===== config.mk =====
export PLATFORM = ihp-sg13g2
export DESIGN_NAME = core_exec_controller
export DESIGN_NICKNAME = d
export VERILOG_FILES = /design/src/rtl/core_exec_controller.sv
export SDC_FILE = /design/constraint.sdc
export NUM_CORES = 1
export LEC_CHECK = 0
export ABC_AREA = 1
export BUFFER_PORTS_ARGS = -buffer_cell sg13g2_buf_2
export CAP_MARGIN = 10
export CORE_ASPECT_RATIO = 0.9
export CORE_MARGIN = 22
export CORE_UTILIZATION = 55
export DETAILED_ROUTE_END_ITERATION = 10
export GPL_ROUTABILITY_DRIVEN = 1
export PLACE_DENSITY = 0.76
export SLEW_MARGIN = 0
export SYNTH_ARGS = -nofsm -noshare
export SYNTH_HDL_FRONTEND = slang
export SYNTH_SLANG_ARGS = --single-unit

===== constraint.sdc =====
create_clock -name clk -period 3 [get_ports clk]
set_clock_uncertainty 0.05 [all_clocks]
set_input_delay 0.15 -clock clk [delete_from_list [all_inputs] [get_ports clk]]
set_output_delay 0.15 -clock clk [all_outputs]
set_load 0.02 [all_outputs]

===== src/rtl/core_exec_controller.sv =====
// core_exec_controller: boot reset, core reset pulse, core clock enable (run/stop/step) and core cycle counting.
module core_exec_controller #(
  parameter int BOOT_CYCLES        = 20,
  parameter int RESET_CLK_CYCLES   = 20,
  parameter int PULSE_CONTROL_BITS = 32
) (
  input  logic                          clk,
  input  logic                          rst_n,
  input  logic                          cmd_valid,
  output logic                          cmd_ready,
  input  logic [3:0]                    cmd_op,
  input  logic [PULSE_CONTROL_BITS-1:0] cmd_arg,
  output logic                          rsp_valid,
  output logic [31:0]                   rsp_data,
  output logic                          core_clk_en,
  output logic                          reset_core,
  output logic                          boot_done
);
  localparam int TMAX = (BOOT_CYCLES > RESET_CLK_CYCLES) ? BOOT_CYCLES : RESET_CLK_CYCLES;
  localparam int TW   = $clog2(TMAX + 1);
  localparam int PW   = PULSE_CONTROL_BITS;

  typedef enum logic [2:0] {BOOT, IDLE, RUN, STEP, RESETTING} state_t;

  state_t          state_q, state_d;
  logic [TW-1:0]   timer_q, timer_d;
  logic [PW-1:0]   step_q, step_d, cyc_q, cyc_d;
  logic [31:0]     rsp_data_q, rsp_data_d;
  logic            cmd_ready_q, cmd_ready_d, rsp_valid_q, rsp_valid_d;
  logic            core_clk_en_q, core_clk_en_d, reset_core_q, reset_core_d;
  logic            boot_done_q, boot_done_d, acc;
  logic [PW+31:0]  cyc_ext;

  always_comb begin
    acc         = cmd_valid & cmd_ready_q;
    cyc_ext     = {32'b0, cyc_q};
    state_d     = state_q;
    timer_d     = timer_q;
    step_d      = step_q;
    cyc_d       = (core_clk_en_q & ~reset_core_q) ? cyc_q + 1'b1 : cyc_q;
    rsp_valid_d = 1'b0;
    rsp_data_d  = rsp_data_q;
    case (state_q)
      BOOT: begin
        timer_d = timer_q + 1'b1;
        if (timer_q == TW'(BOOT_CYCLES - 1)) begin
          state_d = IDLE;
          timer_d = '0;
        end
      end
      RESETTING: begin
        timer_d = timer_q + 1'b1;
        if (timer_q == TW'(RESET_CLK_CYCLES - 1)) begin
          state_d = IDLE;
          timer_d = '0;
        end
      end
      STEP: begin
        step_d = step_q - 1'b1;
        if (step_q == PW'(1)) state_d = IDLE;
      end
      default: ;
    endcase
    // Commands are only accepted in IDLE/RUN, so they never collide with the timers above.
    if (acc) begin
      case (cmd_op)
        4'd1: begin
          state_d = RESETTING;
          timer_d = '0;
          cyc_d   = '0;
        end
        4'd2: state_d = RUN;
        4'd3: state_d = IDLE;
        4'd4: begin
          state_d = (cmd_arg == '0) ? IDLE : STEP;
          step_d  = cmd_arg;
        end
        4'd5: begin
          rsp_valid_d = 1'b1;
          rsp_data_d  = cyc_ext[31:0];
        end
        4'd6: begin
          rsp_valid_d = 1'b1;
          rsp_data_d  = {28'b0, state_q == RESETTING, state_q == STEP, state_q == RUN, boot_done_q};
        end
        default: ;
      endcase
    end
    cmd_ready_d   = (state_d == IDLE) || (state_d == RUN);
    core_clk_en_d = (state_d == RUN) || (state_d == STEP) || (state_d == RESETTING);
    reset_core_d  = (state_d == BOOT) || (state_d == RESETTING);
    boot_done_d   = boot_done_q | (state_d != BOOT);
  end

  always_ff @(posedge clk or negedge rst_n) begin
    if (!rst_n) begin
      state_q       <= BOOT;
      timer_q       <= '0;
      step_q        <= '0;
      cyc_q         <= '0;
      rsp_data_q    <= '0;
      rsp_valid_q   <= 1'b0;
      cmd_ready_q   <= 1'b0;
      core_clk_en_q <= 1'b0;
      reset_core_q  <= 1'b1;
      boot_done_q   <= 1'b0;
    end else begin
      state_q       <= state_d;
      timer_q       <= timer_d;
      step_q        <= step_d;
      cyc_q         <= cyc_d;
      rsp_data_q    <= rsp_data_d;
      rsp_valid_q   <= rsp_valid_d;
      cmd_ready_q   <= cmd_ready_d;
      core_clk_en_q <= core_clk_en_d;
      reset_core_q  <= reset_core_d;
      boot_done_q   <= boot_done_d;
    end
  end

  assign cmd_ready   = cmd_ready_q;
  assign rsp_valid   = rsp_valid_q;
  assign rsp_data    = rsp_data_q;
  assign core_clk_en = core_clk_en_q;
  assign reset_core  = reset_core_q;
  assign boot_done   = boot_done_q;
endmodule


==> metrics.cfg, run 1 <==
[worst_setup_path]
cpMostUsedCell = nor3_2
cp_data_required_time_ps = 3130
cp-start-kind = register
path_class = register to register
path_cells = inv_8, nor3_2, nand4_1, buf_2, nor3_2, nand4_1, buf_2, nor3_2, nand4_1, nor3_2, nand3_1, nor3_2, nand2_2, nor2_2, nand3b_1, nor2_2, nor2_1, nor2_1
critPathMaxStageDelay_ps = 250
critPathArrivalTime_ps = 2830
worstPathMaxFanout = 5
cp-end-kind = register
cp_slowest_cell = dfrbpq_1

[layout]
layout-drive-gt1-share_pct = 14.08
nFillCells = 796
mostFrequentLayoutCells = inv_1, dfrbpq_1, nor2_1
utilization_pct = 69.04
mostFrequentLayoutCell = inv_1
diodes = 0
final_nets = 819
fin_cells = 781
area_growth_syn_to_layout_pct = 20.90

[floorplan]
die_y_microns = 169.2
std_cell_rows = 32
die_width_microns = 183.1
tapCellCount = 0
initial_core_util_pct = 57.10
dieArea_sq_um = 30990
ios = 76
core_sq_um = 16780

[global_routing]
grt_util_all_layers_pct = 8.363
antenna_found_initial = 0
grt_remaining_overflow = 0
grt_pass1_vias = 4792
grt_pass1_wl_microns = 30150
grt_start_max_net_pins = 17

[pwr]
power_leakage_nw = 403.7
peakVddDrop_mv = 5.054
powerDensity_nw_per_um2 = 433.7

[synthesis]
postSynthCellCount = 639
ys_types = 29
ys_seq_elements = 109
seq_area_frac_synth_pct = 55.73
syn-num-nets = 678
avgSynthCellArea_sq_um = 15.00
ys_warn_count = 1
syn_area_sq_um = 9582

[place]
port_buffers = 75
gp_congestion = 0.5156
dp_hpwl_microns = 14200
place_ws_ps = 230.7
place_inst = 733

[route]
drc = 0
num_vias = 4698
dr.pass1.iters = 4
drt_iter0_markers = 207
ant_nets = 0
wl_microns = 18650
routedWlPerCell_microns = 23.88
routed_via_density = 6.015

[sta]
fmax_mhz = 370.1
rsz0062_at_grt = no
whs_ps = 17.94
finalWorstSetupSlack_ps = 297.7
period_needed_ps = 2702
setup_viol = 0
worstMarginPinSlew_ps = 410.0
fin_crit_sh_pct = 90.08
slew_viol_final = 0
setup_tns_ps = 0
relSlewSlack_pct = 83.65
hold_violations = 0
drv_fanout = 1

[clocking]
clkTransAtPathRegs_ps = 30
clk_latency_ps = 300
cts_tree = done
cts_buffers = 17
cts_buffer_depth = 2
cts_htree_levels = 4
root_buffer = buf_8
cts_sinks = 109

[outcome]
violations = max-fanout violations
status = finished with violations

[worst_hold_path]
hp-class = primary input to register

[run]
drv_cap = 0

[power breakdown]
part | switching [W] | total, W | internal, W
registers | 0.000245 | 0.00292 | 0.00267
clock network | 0.000406 | 0.00121 | 0.000801
logic | 0.000528 | 0.000900 | 0.000372
[registers in the layout, indices dropped and copies added (netlist names)]
register	count
timer_q	5
rsp_valid	1
cmd_ready	1
cyc_q	32
step_q	32
rsp_data	32
boot_done	1
reset_core	1
state_q	3
core_clk_en	1
[worst max-delay path: cells and delay by family, from the launching register on]
kind                   cells  cell delay [ps]
DFF                        1              250
and+or+nand+nor           15             2030
buffers and inverters      3              270
[Yosys cell counts]
master	count	area share, %
inv_1	117	6.6
dfrbpq_1	109	56
nor2_1	102	7.7
nand2_1	71	5.4
o21ai_1	57	5.4
nor3_1	42	4.0
a21oi_1	26	2.5
a22oi_1	24	2.7
buf_1	17	1.3
nand4_1	14	1.6
nor4_1	12	1.4
nand3_1	10	0.95
nor3_2	6	1.0
and2_1	5	0.47
nor2b_1	5	0.47
nand2_2	4	0.45
nand2b_1	3	0.28
nor2_2	2	0.23
xnor2_1	2	0.30
xor2_1	2	0.30
a21o_1	1	0.13
a221oi_1	1	0.15
and3_1	1	0.13
buf_4	1	0.15
inv_2	1	0.076
inv_8	1	0.19
nand3b_1	1	0.13
nor2b_2	1	0.13
or3_1	1	0.13
[layer usage]
metal,track usage [%],routed length [microns],vias up,share of wire [%]
Metal1,-,-,2449,-
Metal4,0.1613,514,2,2.8
Metal5,0,41,-,0.22
Metal3,12.63,7895,116,42
Metal2,21.75,10200,2131,55
[cell type report]
| class | instances | area (sq um) | area share [%] |
|---|---|---|---|
| Sequential cell | 109 | 5340 | 46.09 |
| Multi-Input combinational cell | 393 | 3442 | 29.71 |
| Timing Repair Buffer | 140 | 1375 | 11.87 |
| Clock buffer | 17 | 749.3 | 6.468 |
| Inverter | 119 | 662.3 | 5.717 |
| Clock inverter | 3 | 16.33 | 0.1410 |
[cells by family after synthesis]
family                 count (synthesis)  share of synthesized area [%]
AO/OA/AOI/OAI                        109                          10.86
buffers and inverters                137                          8.351
flip-flops                           109                          55.73
XOR/XNOR                               4                         0.6060
AND/OR/NAND/NOR                      280                          24.45
[stage by stage]
step	power, W	instance area (sq um)
6_report	0.005024	11580
3_5_place_dp	0.003808	10390
4_1_cts	0.005042	11550
5_1_grt	0.005237	11580
2_1_floorplan	0.003431	9582
3_3_place_gp	0.003769	10390
[repair_timing]
action	in CTS	in global routing
hold buffers	24	0
gates resized for setup	0	0
setup buffers	0	4
hold endpoints to repair	24	0
endpoints found under the setup margin	0	5
[worst paths after layout]
path / start / end / slack, ps / cells after the start
min in group asynchronous: rst_n / step_q[13]$_DFF_PN0_ / 50 / 1
hold reg to reg: rsp_data[15]$_DFFE_PN0P_ / rsp_data[15]$_DFFE_PN0P_ / 240 / 2
setup / recovery: cyc_q[0]$_DFF_PN0_ / cyc_q[29]$_DFF_PN0_ / 300 / 18
max in group asynchronous: rst_n / rsp_data[17]$_DFFE_PN0P_ / 2100 / 4
hold / removal: cmd_arg[29] / step_q[29]$_DFF_PN0_ / 20 / 3
setup reg to reg: cyc_q[0]$_DFF_PN0_ / cyc_q[29]$_DFF_PN0_ / 300 / 18
Power figures use the tool's default switching activity.
==> inputs of run 2 (changes only) <==
clock period = 2.86 ns   (was 3 ns; I/O delays follow)
==> metrics.cfg, run 2 (same netlist as run 1, synthesis figures left out) <==
[outcome]
status = finished with violations
violations = max-fanout violations

[pwr]
powerDensity_nw_per_um2 = 449.8  ; +3.7%
peakVddDrop_mv = 5.459  ; +8.0%
power_w = 0.005280  ; +5.1%
power_leakage_nw = 398.3  ; -1.3%

[floorplan]
initial_core_util_pct = 57.10  ; unchanged
std_cell_rows = 32  ; unchanged
ios = 76  ; unchanged
core_sq_um = 16780  ; unchanged
dieArea_sq_um = 30990  ; unchanged
die_width_microns = 183.1  ; unchanged
die_y_microns = 169.2  ; unchanged
tapCellCount = 0  ; unchanged

[sta]
worstMarginPinSlew_ps = 414.6  ; +4.627 ps
fin_crit_sh_pct = 94.80  ; +4.7 points
setup_tns_ps = 0  ; unchanged
setup_viol = 0  ; unchanged
relSlewSlack_pct = 83.47  ; -0.18 points
hold_violations = 0  ; unchanged
slew_viol_final = 0  ; unchanged
whs_ps = 12.22  ; -5.712 ps
fmax_mhz = 368.8  ; -0.33%
drv_fanout = 1  ; unchanged
period_needed_ps = 2711  ; +9.013 ps

[place]
gp_congestion = 0.5158  ; about the same
port_buffers = 75  ; unchanged
dp_hpwl_microns = 14440  ; +1.7%

[route]
wl_metal2_microns = 10050  ; -1.5%
num_vias = 4825  ; +2.7%
drt_iter0_markers = 214  ; +3.4%
dr_wl_metal4_microns = 795  ; +55%
dr.pass1.iters = 4  ; unchanged
routed_via_density = 6.046  ; +0.52%
routedWlPerCell_microns = 23.87  ; about the same
drc = 0  ; unchanged
wl_microns = 19050  ; +2.2%
ant_nets = 0  ; unchanged
wl_metal3_microns = 8159  ; +3.3%

[clocking]
cts_sinks = 109  ; unchanged
root_buffer = buf_8
cts_tree = done
clkTransAtPathRegs_ps = 30  ; about the same
cts_htree_levels = 4  ; unchanged
cts_buffers = 17  ; unchanged
cts_buffer_depth = 2  ; unchanged
clk_latency_ps = 300  ; about the same

[worst_setup_path]
r2r_start = reset_core$_DFF_PN1_
cp-end-kind = register
worstPathMaxFanout = 4  ; -1
path_cells = nand2_2, nor3_2, nand4_1, nor3_2, nand4_1, nor3_2, nand4_1, nor3_2, nand3_1, nor3_2, nand3_1, nor3_2, nand2_2, nand2_2, nor2b_2
cpMostUsedCell = nor3_2
cp-start-kind = register
cp_data_required_time_ps = 2990  ; -140 ps
critPathMaxStageDelay_ps = 250  ; about the same
crit_family = simple AND/OR/NAND/NOR gates
crit_buf_inv = 0  ; -3
cp_slowest_cell = nand4_1
crit_start = reset_core$_DFF_PN1_
critPathArrivalTime_ps = 2840  ; about the same
path_class = register to register

[run]
drv_cap = 0  ; unchanged

[layout]
register_area_sq_um = 5342  ; about the same
diodes = 0  ; unchanged
multi_input_comb_area_sq_um = 3449  ; +0.21%
layout-drive-gt1-share_pct = 13.91  ; -0.17 points
area_growth_syn_to_layout_pct = 22.50
final_nets = 836  ; +2.1%
mostFrequentLayoutCells = inv_1, dfrbpq_1, nor2_1
mostFrequentLayoutCell = inv_1
nFillCells = 781  ; -1.9%

[global_routing]
grt_pass1_wl_microns = 30040  ; -0.36%
grt_pass1_vias = 4831  ; +0.81%
grt_remaining_overflow = 0  ; unchanged
grt_start_max_net_pins = 17  ; unchanged
antenna_found_initial = 0  ; unchanged
grt_util_all_layers_pct = 8.318  ; -0.045 points

[worst_hold_path]
min_from = cmd_arg[24]
hp-class = primary input to register

run 2: cell count changes in the layout (fill, tap and decap cells not counted):
cell           change
buf_1             +17
buf_2              -3
buf_4              +1
dfrbpq_1           -1
dfrbpq_2           +1
dlygate4sd3_1      +2
nor2_1             -2
nor2_2             +2
run 2: tightest hold or removal path, stage by stage:
cell and delay, ps:
buf_2 70, nor2_1 60, o21ai_1 50
run 2: area by class of cell:
type / instances / area share [%]
Multi-Input combinational cell: 393 / 29.39
Clock inverter: 3 / 0.1391
Clock buffer: 17 / 6.384
Sequential cell: 109 / 45.51
Timing Repair Buffer: 157 / 12.94
Inverter: 119 / 5.642
run 2: routing by layer:
layer | global-route usage (%) | vias to the layer above | share of wire (%)
Metal5 | 0 | - | 0.26
Metal3 | 12.95 | 140 | 43
Metal1 | - | 2473 | -
Metal2 | 20.87 | 2208 | 53
Metal4 | 0.4106 | 4 | 4.2
run 2: worst paths after layout:
check,to,slack (ps),cells past startpoint
max in group asynchronous,rsp_data[16]$_DFFE_PN0P_,1950,4
min,step_q[24]$_DFF_PN0_,10,3
min reg2reg,rsp_data[13]$_DFFE_PN0P_,240,2
max,cyc_q[31]$_DFF_PN0_,150,15
max reg2reg,cyc_q[31]$_DFF_PN0_,150,15
min in group asynchronous,rsp_data[31]$_DFFE_PN0P_,40,1
run 2: where the power goes:
group	switching (W)	internal (W)	total [W]
Clock	0.000425	0.000840	0.00126
Sequential	0.000259	0.00280	0.00306
Combinational	0.000560	0.000392	0.000952
run 2: stage by stage:
| step | cell area (sq um) | util (%) | setup WS [ps] | instances |
|---|---|---|---|---|
| CTS | 11510 | 68.59 | 124.7 | 775 |
| finish | 11740 | 69.95 | 148.7 | 798 |
| global route | 11740 | 69.95 | -59.62 | 798 |
| floorplan | 9582 | - | 550.8 | 639 |
| global placement | 10400 | 61.98 | 282.0 | 734 |
| detailed placement | 10400 | 61.98 | 129.4 | 734 |
run 2: what timing repair did:
action / 4_1_cts / 5_1_grt
setup buffers: 0 / 18
endpoints found under the hold margin: 21 / 5
gates resized for setup: 0 / 3
hold buffers: 21 / 5
endpoints found under the setup margin: 0 / 9
